$ cat config.mk
export PLATFORM = asap7
export DESIGN_NAME = ram_output_ctrl
export DESIGN_NICKNAME = d
export VERILOG_FILES = /design/src/rtl/ram_output_ctrl.sv
export SDC_FILE = /design/constraint.sdc
export NUM_CORES = 1
export LEC_CHECK = 0
export ABC_CLOCK_PERIOD_IN_PS = 266
export BUFFER_PORTS_ARGS = -buffer_cell BUFx2_ASAP7_75t_R
export CORE_MARGIN = 1.5
export CORE_UTILIZATION = 33
export CORNER = TC
export CTS_CLUSTER_DIAMETER = 8
export DETAILED_ROUTE_END_ITERATION = 16
export GPL_ROUTABILITY_DRIVEN = 0
export GPL_TIMING_DRIVEN = 0
export PLACE_DENSITY = 0.58
export SYNTH_ARGS = -nofsm -noshare
export SYNTH_HDL_FRONTEND = slang
export SYNTH_SLANG_ARGS = --single-unit
$ cat constraint.sdc
# times in ps, capacitances in fF
create_clock -name clk -period 266 [get_ports clk]
set_clock_uncertainty 15 [all_clocks]
set_input_delay 26.6 -clock clk [delete_from_list [all_inputs] [get_ports clk]]
set_output_delay 26.6 -clock clk [all_outputs]
set_load 0.5 [all_outputs]
$ cat src/rtl/ram_output_ctrl.sv
// Owns every control input of the 16x8 output RAM: sequences a full-array clear,
// arbitrates the single address port between the compute write client and the host read client.
module ram_output_ctrl #(
    parameter int                    DATA_WIDTH     = 8,
    parameter int                    ADDR_WIDTH     = 4,
    parameter logic [DATA_WIDTH-1:0] CLEAR_VAL      = '0,
    parameter int                    CLEAR_ON_RESET = 1
) (
    input  logic                  clk,
    input  logic                  rst,
    input  logic                  wr_valid,
    output logic                  wr_ready,
    input  logic [ADDR_WIDTH-1:0] wr_addr,
    input  logic [DATA_WIDTH-1:0] wr_data,
    input  logic                  rd_valid,
    output logic                  rd_ready,
    input  logic [ADDR_WIDTH-1:0] rd_addr,
    output logic                  rd_rsp_valid,
    output logic [DATA_WIDTH-1:0] rd_rsp_data,
    input  logic                  clr_start,
    output logic                  busy,
    output logic                  ram_we,
    output logic [ADDR_WIDTH-1:0] ram_addr,
    output logic [DATA_WIDTH-1:0] ram_data,
    input  logic [DATA_WIDTH-1:0] ram_q
);

    typedef enum logic [1:0] {CLEAR, IDLE, RD_ADDR, RD_CAP} state_t;
    typedef enum logic {CLIENT_WR, CLIENT_RD} client_t;

    localparam logic [ADDR_WIDTH-1:0] LAST_ADDR   = '1;
    localparam state_t                RESET_STATE = (CLEAR_ON_RESET != 0) ? CLEAR : IDLE;

    state_t                state_reg;
    client_t               rr_last_reg;
    logic [ADDR_WIDTH-1:0] clr_cnt_reg;
    logic                  clr_pending_reg;
    logic                  hold;
    logic                  wr_acc;
    logic                  rd_acc;

    // A clear request (new or pending) blocks both clients in the same cycle it is seen.
    assign hold   = clr_start | clr_pending_reg;
    assign wr_acc = wr_valid & wr_ready;
    assign rd_acc = rd_valid & rd_ready;
    assign busy   = (state_reg == CLEAR) | clr_pending_reg;

    always_comb begin
        wr_ready = 1'b0;
        rd_ready = 1'b0;
        case (state_reg)
            IDLE: begin
                if (!hold) begin
                    if (wr_valid && rd_valid) begin
                        wr_ready = (rr_last_reg == CLIENT_RD);
                        rd_ready = (rr_last_reg == CLIENT_WR);
                    end else begin
                        wr_ready = wr_valid;
                        rd_ready = rd_valid;
                    end
                end
            end
            // Read address is already in the RAM (or about to be), so writes may slip in.
            RD_ADDR, RD_CAP: wr_ready = wr_valid & ~hold;
            default: ;
        endcase
    end

    always_ff @(posedge clk) begin
        if (rst) begin
            state_reg       <= RESET_STATE;
            rr_last_reg     <= CLIENT_RD;
            clr_cnt_reg     <= '0;
            clr_pending_reg <= 1'b0;
            ram_we          <= 1'b0;
            ram_addr        <= '0;
            ram_data        <= '0;
            rd_rsp_valid    <= 1'b0;
            rd_rsp_data     <= '0;
        end else begin
            ram_we       <= 1'b0;
            rd_rsp_valid <= 1'b0;
            if (wr_acc) begin
                ram_we      <= 1'b1;
                ram_addr    <= wr_addr;
                ram_data    <= wr_data;
                rr_last_reg <= CLIENT_WR;
            end
            if (rd_acc) begin
                ram_addr    <= rd_addr;
                rr_last_reg <= CLIENT_RD;
            end
            case (state_reg)
                CLEAR: begin
                    ram_we   <= 1'b1;
                    ram_addr <= clr_cnt_reg;
                    ram_data <= CLEAR_VAL;
                    if (clr_cnt_reg == LAST_ADDR) begin
                        state_reg       <= IDLE;
                        clr_cnt_reg     <= '0;
                        clr_pending_reg <= 1'b0;
                    end else begin
                        clr_cnt_reg <= clr_cnt_reg + 1'b1;
                    end
                end
                IDLE: begin
                    if (clr_start) begin
                        state_reg <= CLEAR;
                    end else if (rd_acc) begin
                        state_reg <= RD_ADDR;
                    end
                end
                RD_ADDR: begin
                    if (clr_start) begin
                        clr_pending_reg <= 1'b1;
                    end
                    state_reg <= RD_CAP;
                end
                RD_CAP: begin
                    rd_rsp_valid <= 1'b1;
                    rd_rsp_data  <= ram_q;
                    if (hold) begin
                        clr_pending_reg <= 1'b1;
                        state_reg       <= CLEAR;
                    end else begin
                        state_reg <= IDLE;
                    end
                end
                default: state_reg <= RESET_STATE;
            endcase
        end
    end

endmodule

==> results of run 1 <==
synthesized netlist by cell type, types with 2 or more instances:
library cell,count,share of area (%)
AND2x2,7,3.0
AND3x1,3,1.3
AO21x1,5,2.1
AOI21x1,5,2.8
AOI221x1,3,3.0
BUFx2,5,1.8
DFFHQNx1,30,43
INVx1,29,6.2
NAND2x1,12,5.1
NOR2x1,5,2.1
OA211x2,17,9.7
OR2x2,4,1.7
OR3x1,10,4.3
OR4x2,6,3.4
XOR2x2,2,1.6
critical path, stage by stage, from the launching register on:
cell and delay (ps):
DFFHQNx2 64, BUFx6f 26, CKINVDCx16 7, OR4x2 42, OR2x6 32, INVx8 9, BUFx12f 15, BUFx6f 13
area by class of cell:
| cell class | count | area, um2 |
|---|---|---|
| well taps | 56 | 1.63 |
| fillers | 311 | 26.3 |
| multi-input cells | 87 | 9.56 |
| flip-flops and latches | 30 | 8.78 |
| repair buffers | 104 | 9.08 |
| inverters | 31 | 1.88 |
| clock inverters | 1 | 0.0729 |
| plain buffers | 5 | 0.627 |
| clock buffers | 7 | 1.24 |
stage by stage:
stage          total power [uW]  instance area [um2]
2_1_floorplan               151                 20.5
3_3_place_gp                161                 25.9
4_1_cts                     310                 30.2
6_report                    310                 32.9
3_5_place_dp                161                 25.9
5_1_grt                     317                 32.9
cells by family (layout without fill, tap and decap cells):
kind of cell	count (synthesis)	in the layout	synth area share [%]
AND/OR/NAND/NOR	51	51	23.7
buffers and inverters	37	148	12.1
AO/OA/AOI/OAI	34	34	20.0
flip-flops	30	30	42.7
XOR/XNOR	2	2	1.56
layer usage:
layer  vias up  global-route usage, %  wire, um
M1         730                      -         -
M6           0                      0         0
M4          31                   2.26        42
M2         895                   11.5       193
M7           -                      0         0
M3         100                   8.54       221
M5           0                   2.27        28
power groups by stage:
stage / clock [uW] / sequential, uW / combinational, uW
after floorplan: 0 / 142 / 8.95
after global placement: 0 / 142 / 18.1
after detailed placement: 0 / 142 / 18.1
after CTS: 149 / 136 / 23.7
after global routing: 153 / 137 / 27.2
final: 148 / 136 / 25.7
path summary, 6_finish.rpt:
path	startpoint	to	slack, ps	depth (start not counted)
hold reg to reg	ram_addr[0]$_SDFFE_PP0P_	ram_addr[0]$_SDFFE_PP0P_	50	2
setup / recovery	clr_pending_reg$_SDFFE_PP0P_	wr_ready	-38	7
setup reg to reg	clr_pending_reg$_SDFFE_PP0P_	ram_data[3]$_SDFFE_PP0P_	-32	10
hold / removal	rst	rd_rsp_valid$_SDFF_PP0_	6	4
repair_timing:
action | CTS | global route
setup buffers | 12 | 8
pin swaps | 3 | 8
hold buffers | 22 | 8
hold endpoints to repair | 16 | 8
gates resized for setup | 6 | 32
cloned | 0 | 2
setup endpoints to repair | 17 | 19
==> flow_metrics.tcl, run 1 <==
set metrics [dict create \
    status "finished with violations" \
    violations "setup timing" \
    cts_buffer_depth 2 \
    final_cell_mix "BUFx2 (87), INVx1 (28), DFFHQNx1 (28)" \
    grt_first_pass_wirelength_um 774 \
    die_h_um 10.9 \
    worstPathRequired_ps 224 \
    wl_per_cell_um 1.51 \
    period_share_pct 114 \
    worst_slew_pin_slew_ps 73.3 \
    num_io_pins 54 \
    start_util_pct 34.6 \
    drtIter0Drc 51 \
    intPower_uw 246 \
    synth_area_per_cell_um2 0.133 \
    yosysWarnings 1 \
    track_usage_pct 4.99 \
    path_class "flop to output pin" \
    finalHoldViolations 0 \
    synth_nets 183 \
    startpoint_type "flop" \
    num_antenna_cells 0 \
    crit_arrival_ps 263 \
    synth_cell_type_count 26 \
    layout_min_cycle_time_ps 304 \
    synthesis.area_um2 20.5 \
    synthFlopType "DFFHQNx1" \
    synthToLayoutAreaGrowth_pct 60.4 \
    routed_wirelength_um 485 \
    p_per_area_nw_per_um2 9420 \
    seq_area_frac_synth_pct 42.7 \
    clk_pin_slew_ps 34 \
    coreArea_um2 59.2 \
    tns_ps -438 \
    num_rows 28 \
    overflow 0 \
    htree_levels 2 \
    comb_power_share_pct 8.3 \
    p_leak_uw 0.0392 \
    slew_viol_final 0 \
    layout.nets 293 \
    vias 1756 \
    reg.largest.list "ram_data x8, rd_rsp_data x8" \
    cts_buffers 5 \
    ys_ff_latch 30 \
    viasPerCell 5.47 \
    first_global_vias 1644 \
    clockRootBuffer "BUFx2" \
    synth_cells 154 \
    place_ws_ps -27.3 \
    grt_max_degree 12 \
    hp-class "input pin to flop" \
    dieArea_um2 118 \
    layout.cells.non_filler 321 \
    end_kind "output pin" \
    switchingPower_uw 63.8 \
    cp_max_fo 3 \
    ir_worst_vdd_mv 4.27 \
    p_sw_share_pct 20.6 \
    setup_viol 16 \
    layout_commonest_cell "BUFx2" \
    dp_hpwl_um 333 \
    cts.sinks 30 \
    drtAntennaViolNets 0 \
    layout-drive-gt1-share_pct 63.0 \
    hold_ws_ps 5.91 \
    clkLatencyLatePin_ps 53 \
    dr.pass1.iters 2 \
    die_w_um 10.9 \
    portBuffers 52 \
    drcViolationCount 0 \
    slew_headroom_pct 77.1 \
    p_clk_share_pct 47.7 \
    rsz0062_at_grt "true" \
    cts_tree "built" \
    post-route-util_pct 55.5 \
    async_flop_share_pct 0 \
    max_clock_freq_mhz 3290 \
    cap_violations 0 \
    power_frac_seq_pct 44.1 \
    fin_ws_ps -38.2 \
    place_inst 262 \
]
No activity file was read; power rests on OpenSTA's default activity.
==> run 2, diff against run 1 <==
--- a/config.mk
+++ b/config.mk
@@ -8,13 +8,13 @@
 export ABC_CLOCK_PERIOD_IN_PS = 266
 export BUFFER_PORTS_ARGS = -buffer_cell BUFx2_ASAP7_75t_R
 export CORE_MARGIN = 1.5
-export CORE_UTILIZATION = 33
+export CORE_UTILIZATION = 46
 export CORNER = TC
 export CTS_CLUSTER_DIAMETER = 8
 export DETAILED_ROUTE_END_ITERATION = 16
 export GPL_ROUTABILITY_DRIVEN = 0
 export GPL_TIMING_DRIVEN = 0
-export PLACE_DENSITY = 0.58
+export PLACE_DENSITY = 0.76
 export SYNTH_ARGS = -nofsm -noshare
 export SYNTH_HDL_FRONTEND = slang
 export SYNTH_SLANG_ARGS = --single-unit
==> run 2 against run 1 <==
Against the previous run:
- the run still ends with setup timing unresolved
- count of clock-buffer cells in the layout did not move
- global-route usage rose by 1.4 points
- register-to-register slack improved by 5 ps
- flip-flop and latch count did not move
- critical path type unchanged
- largest power group is now registers
- non-clock buffer count fell by 19
- combinational power fell by 12%
- first-iteration DRC count fell by 29%
- core utilization rose by 12 points
==> flow_metrics.tcl, run 2 (synthesis results as in run 1) <==
set metrics [dict create \
    slowest_delay_ps 61 \
    path_class "flop to output pin" \
    worst_slew_pin_slew_ps 46.2 \
    reg2regPathDepth 9 \
    wl_m2_um 164 \
    wl_per_cell_um 1.61 \
    violations "setup timing" \
    rsz0062_at_grt "true" \
    crit_top_cell "BUFx6f" \
    min_to "ram_addr[2]$_SDFFE_PP0P_" \
    num_rows 24 \
    worstPathRequired_ps 224 \
    start_util_pct 47.6 \
    startpoint_type "flop" \
    ir_worst_vdd_mv 2.29 \
    drtAntennaViolNets 0 \
    coreArea_um2 43.0 \
    cts_buffer_depth 2 \
    layout_min_cycle_time_ps 300 \
    setup_viol 17 \
    m3_length_um 228 \
    hold_ws_ps 2.28 \
    die_h_um 9.68 \
    power_frac_seq_pct 57.6 \
    track_usage_pct 6.34 \
    slew_viol_final 0 \
    p_sw_share_pct 24.1 \
    intPower_uw 180 \
    routed_wirelength_um 473 \
    synthToLayoutAreaGrowth_pct 42.4 \
    layout_commonest_cell "BUFx2" \
    portBuffers 52 \
    drcViolationCount 0 \
    vias 1698 \
    top_layer "M5" \
    viasPerCell 5.78 \
    layout.nets 274 \
    grt_max_degree 11 \
    clockRootBuffer "BUFx2" \
    r2r_start "clr_pending_reg$_SDFFE_PP0P_" \
    cap_violations 0 \
    period_share_pct 113 \
    status "finished with violations" \
    finalHoldViolations 0 \
    rrSetupSlack_ps -27 \
    p_clk_share_pct 32.8 \
    hp-class "input pin to flop" \
    die_w_um 9.68 \
    hp-start "wr_addr[2]" \
    layout-drive-gt1-share_pct 58.9 \
    clkLatencyLatePin_ps 50 \
    reg2reg_to "ram_addr[1]$_SDFFE_PP0P_" \
    reg.largest.list "ram_data x8, rd_rsp_data x8" \
    num_io_pins 54 \
    overflow 0 \
    dr.pass1.iters 3 \
    routed-wl-m4_um 45 \
    clk_pin_slew_ps 29 \
    dieArea_um2 93.6 \
    cp_max_fo 2 \
    max_clock_freq_mhz 3340 \
    drtIter0Drc 36 \
    place_ws_ps -25.2 \
    first_global_vias 1693 \
    cts.sinks 30 \
    p_leak_uw 0.0317 \
    num_antenna_cells 0 \
    p_per_area_nw_per_um2 8130 \
    crit_arrival_ps 258 \
    htree_levels 2 \
    cts_buffers 5 \
    cts_tree "built" \
    dp_hpwl_um 346 \
    switchingPower_uw 57.3 \
    path_cells "BUFx6f > CKINVDCx16 > OR4x2 > OR2x6 > INVx8 > BUFx12f > BUFx6f" \
    slew_headroom_pct 85.6 \
    crit_slowest_cell "DFFHQNx2" \
    end_kind "output pin" \
    holdPathStages 4 \
    grt_first_pass_wirelength_um 737 \
    fin_ws_ps -33.7 \
    final_cell_mix "BUFx2 (79), INVx1 (29), DFFHQNx1 (28)" \
    comb_power_share_pct 9.6 \
]
## run 2: cell types whose count changed in the layout (fill, tap and decap cells not counted)
cell     change
AND2x4       -1
BUFx6f       -7
AND3x2       +1
AND2x2       +1
NAND2x1      +2
AND3x4       -1
BUFx24       -2
BUFx12f      -3
BUFx4f       +1
INVx1        +1
INVx3        -1
NAND2x2      -2
BUFx2        -8
## run 2: through the flow
stage / cell area, um2 / util, % / TNS (ps) / total power [uW] / instances
2_1_floorplan: 20.5 / - / -121 / 151 / 154
3_3_place_gp: 25.7 / 59.7 / -294 / 160 / 254
3_5_place_dp: 25.7 / 59.7 / -313 / 161 / 254
4_1_cts: 29.0 / 67.4 / -198 / 238 / 292
5_1_grt: 29.2 / 67.8 / -311 / 242 / 294
6_report: 29.2 / 67.8 / -226 / 237 / 294
## run 2: worst max path at each step
stage	slack, ps	startpoint	cells past startpoint	endpoint
floorplan	-12	state_reg[0]$_SDFFE_PP0P_	6	ram_data[0]$_SDFFE_PP0P_
global placement	-24	state_reg[0]$_SDFFE_PP0P_	6	ram_data[7]$_SDFFE_PP0P_
detailed placement	-25	state_reg[0]$_SDFFE_PP0P_	6	ram_data[0]$_SDFFE_PP0P_
CTS	-33	clr_pending_reg$_SDFFE_PP0P_	7	wr_ready
global route	-40	clr_pending_reg$_SDFFE_PP0P_	7	wr_ready
finish	-34	clr_pending_reg$_SDFFE_PP0P_	7	wr_ready
## run 2: per-layer routing
| metal | GRT usage [%] | up-vias |
|---|---|---|
| M3 | 12.8 | 84 |
| M7 | 0 | - |
| M1 | - | 692 |
| M6 | 0 | 0 |
| M2 | 12.5 | 890 |
| M4 | 2.73 | 32 |
| M5 | 2.92 | 0 |
## run 2: cell type report
cell class | count | area [um2]
Multi-Input combinational cell | 87 | 9.29
Tap cell | 48 | 1.40
Clock buffer | 7 | 0.554
Inverter | 31 | 1.85
Fill cell | 226 | 13.9
Clock inverter | 1 | 0.0729
Buffer | 6 | 0.700
Timing Repair Buffer | 84 | 6.55
Sequential cell | 30 | 8.78
## run 2: repair_timing
action                                  4_1_cts  5_1_grt
gates resized for setup                       9        0
setup buffers                                12        2
pin swaps                                     2        0
endpoints found under the setup margin       17       19
hold buffers                                 18        0
endpoints found under the hold margin        16        0
## run 2: power groups by stage
stage | sequential (uW) | combinational [uW] | clock [uW]
2_1_floorplan | 142 | 8.95 | 0
3_3_place_gp | 142 | 17.8 | 0
3_5_place_dp | 142 | 18.1 | 0
4_1_cts | 137 | 22.8 | 78.1
5_1_grt | 137 | 23.8 | 81.9
6_report | 137 | 22.7 | 77.9
## run 2: worst max-delay path, delay by kind of cell (launching register included)
| kind | cells | cell delay (ps) |
|---|---|---|
| buffers and inverters | 5 | 69 |
| and+or+nand+nor | 2 | 76 |
| DFF | 1 | 61 |
==> run 3, diff against run 2 <==
--- a/config.mk
+++ b/config.mk
@@ -5,10 +5,11 @@
 export SDC_FILE = /design/constraint.sdc
 export NUM_CORES = 1
 export LEC_CHECK = 0
+export ABC_AREA = 1
 export ABC_CLOCK_PERIOD_IN_PS = 266
 export BUFFER_PORTS_ARGS = -buffer_cell BUFx2_ASAP7_75t_R
 export CORE_MARGIN = 1.5
-export CORE_UTILIZATION = 46
+export CORE_UTILIZATION = 47
 export CORNER = TC
 export CTS_CLUSTER_DIAMETER = 8
 export DETAILED_ROUTE_END_ITERATION = 16
==> run 3 against run 2 <==
Against the previous run:
- the run still ends with setup timing unresolved
- cell count grew 11%
- clock power shrank 13%
- sequential share of layout area fell by 2.6 points
- first-iteration DRC count is 2.8% lower
- register-to-register slack improved by 29 ps
- largest cell class unchanged
==> flow_metrics.tcl, run 3 <==
set metrics [dict create \
    clockRootBuffer "BUFx2" \
    n_fill_cell 251 \
    routed-wl-m4_um 38 \
    slowest_delay_ps 57 \
    synth.top_cells.by_count "INVx1 (32), DFFHQNx1 (30), NOR2x1 (22)" \
    cp_top_family "simple AND/OR/NAND/NOR gates" \
    coreArea_um2 47.4 \
    post-route-util_pct 67.2 \
    wl_per_cell_um 1.50 \
    wl_m2_um 197 \
    synth_cell_type_count 28 \
    startpoint_type "flop" \
    dp_hpwl_um 371 \
    cts_tree "built" \
    num_rows 25 \
    place_ws_ps 6.63 \
    reg.largest.list "ram_data x8, rd_rsp_data x8" \
    synth_nets 215 \
    final_cell_mix "BUFx2 (80), INVx1 (31), DFFHQNx1 (30)" \
    yosysTopAreaCell "DFFHQNx1" \
    slew_viol_final 0 \
    track_usage_pct 6.02 \
    path_class "flop to output pin" \
    async_flop_share_pct 0 \
    clk_pin_slew_ps 28 \
    p_leak_uw 0.0331 \
    viasPerCell 5.59 \
    num_antenna_cells 0 \
    synth_top_area_share_pct 37.2 \
    worstPathRequired_ps 224 \
    cts.sinks 30 \
    ys_top_cells_by_area "DFFHQNx1 (37%), NOR2x1 (8.2%), OAI21x1 (6.4%)" \
    post-synth-top-count-cell "INVx1" \
    layout_min_cycle_time_ps 271 \
    setup_viol 1 \
    r2r_start "state_reg[0]$_SDFFE_PP0P_" \
    rsz0062_at_grt "true" \
    portBuffers 53 \
    layout-drive-gt1-share_pct 51.1 \
    htree_levels 2 \
    layout.nets 306 \
    hold_ws_ps 2.06 \
    violations "setup timing" \
    num_io_pins 54 \
    synth_area_per_cell_um2 0.126 \
    die_w_um 10.1 \
    reg2reg_to "ram_data[2]$_SDFFE_PP0P_" \
    clkLatencyLatePin_ps 49 \
    design_area_um2 31.8 \
    cp_max_fo 5 \
    grt_first_pass_wirelength_um 780 \
    cts_buffers 5 \
    reg2regPathDepth 9 \
    yosysWarnings 1 \
    dr.pass1.iters 2 \
    ys_ff_latch 30 \
    crit_arrival_ps 229 \
    crit_slowest_cell "DFFHQNx1" \
    seq_area_frac_synth_pct 37.2 \
    slew_headroom_pct 79.5 \
    drcViolationCount 0 \
    cts_buffer_depth 2 \
    hp-class "input pin to flop" \
    synthFlopType "DFFHQNx1" \
    routed_wirelength_um 489 \
    multiInputGateArea_um2 11.9 \
    critPathBufInv 3 \
    m3_length_um 230 \
    cap_violations 0 \
    first_global_vias 1715 \
    synth_cells 186 \
    synthesis.area_um2 23.5 \
    rrSetupSlack_ps 2 \
    ir_worst_vdd_mv 1.93 \
    cp.depth 7 \
    fin_ws_ps -5.07 \
    p_per_area_nw_per_um2 7320 \
    tns_ps -5.07 \
    regArea_um2 8.75 \
    finalHoldViolations 0 \
    overflow 0 \
    path_cells "BUFx12 > NAND2x2 > NAND2x1 > NOR2x1 > NAND2x2 > INVx2 > BUFx3" \
    startpoint "state_reg[0]$_SDFFE_PP0P_" \
    worstSetupEndpoint "wr_ready" \
    period_share_pct 102 \
    worst_slew_pin_slew_ps 65.6 \
    vias 1822 \
    crit_top_cell "NAND2x2" \
    synthToLayoutAreaGrowth_pct 35.3 \
    start_util_pct 49.6 \
    max_clock_freq_mhz 3690 \
    end_kind "output pin" \
    drtIter0Drc 35 \
    drtAntennaViolNets 0 \
    grt_max_degree 11 \
    placed_area_um2 28.8 \
    die_h_um 10.1 \
    dieArea_um2 101 \
    status "finished with violations" \
    layout_commonest_cell "BUFx2" \
]
run 3: power breakdown:
group	internal [uW]	total, uW	switching [uW]
clock	26.1	67.6	41.5
combinational	15.4	29.1	13.6
sequential	135	136	1.47
run 3: layout make-up:
cell class | instances | area share, %
clock buffer | 6 | 1.51
multi-input combinational | 110 | 37.2
buffer | 7 | 2.98
tap | 50 | 4.58
sequential | 30 | 27.5
timing repair buffer | 84 | 20.0
inverter | 39 | 6.23
run 3: metal layers:
metal  GRT usage (%)  up-vias  share of wire [%]
M1                 -      768                  -
M2              12.9      941                 40
M3              11.5       85                 47
M4              2.74       28                7.8
M5              2.13        0                4.7
M6                 0        0                  0
M7                 0        -                  0
run 3: kinds of logic after synthesis:
logic type,share of synthesized area (%)
AND/OR/NAND/NOR,22.7
buffers and inverters,12.6
AO/OA/AOI/OAI,27.5
flip-flops,37.2
run 3: how the worst min path moves through the flow:
stage | from | to | slack [ps] | cells past startpoint
global placement | rst | ram_we$_SDFF_PP0_ | 34 | 2
detailed placement | wr_data[6] | ram_data[6]$_SDFFE_PP0P_ | 35 | 3
CTS | wr_addr[3] | ram_addr[3]$_SDFFE_PP0P_ | 1 | 5
global route | wr_addr[3] | ram_addr[3]$_SDFFE_PP0P_ | 0.9 | 5
floorplan | rst | ram_we$_SDFF_PP0_ | 9 | 1
finish | wr_addr[3] | ram_addr[3]$_SDFFE_PP0P_ | 2 | 5
run 3: timing repair:
item	4_1_cts	5_1_grt
hold buffers	20	0
hold endpoints to repair	19	0
endpoints found under the setup margin	2	6
resized for setup	2	3
setup buffers	5	6
pin swaps	1	14
run 3: stage by stage:
step	total power, uW	std cells
3_5_place_dp	166	289
4_1_cts	233	320
3_3_place_gp	166	289
6_report	233	326
2_1_floorplan	155	186
5_1_grt	240	326
run 3: worst reg2reg max path: stages (launching register included):
cell	delay [ps]
DFFHQNx1	58
BUFx12	29
NAND2x2	14
NAND2x1	16
NOR2x1	20
NAND2x2	17
BUFx3	20
BUFx6f	20
OA21x2	24
OA21x2	21
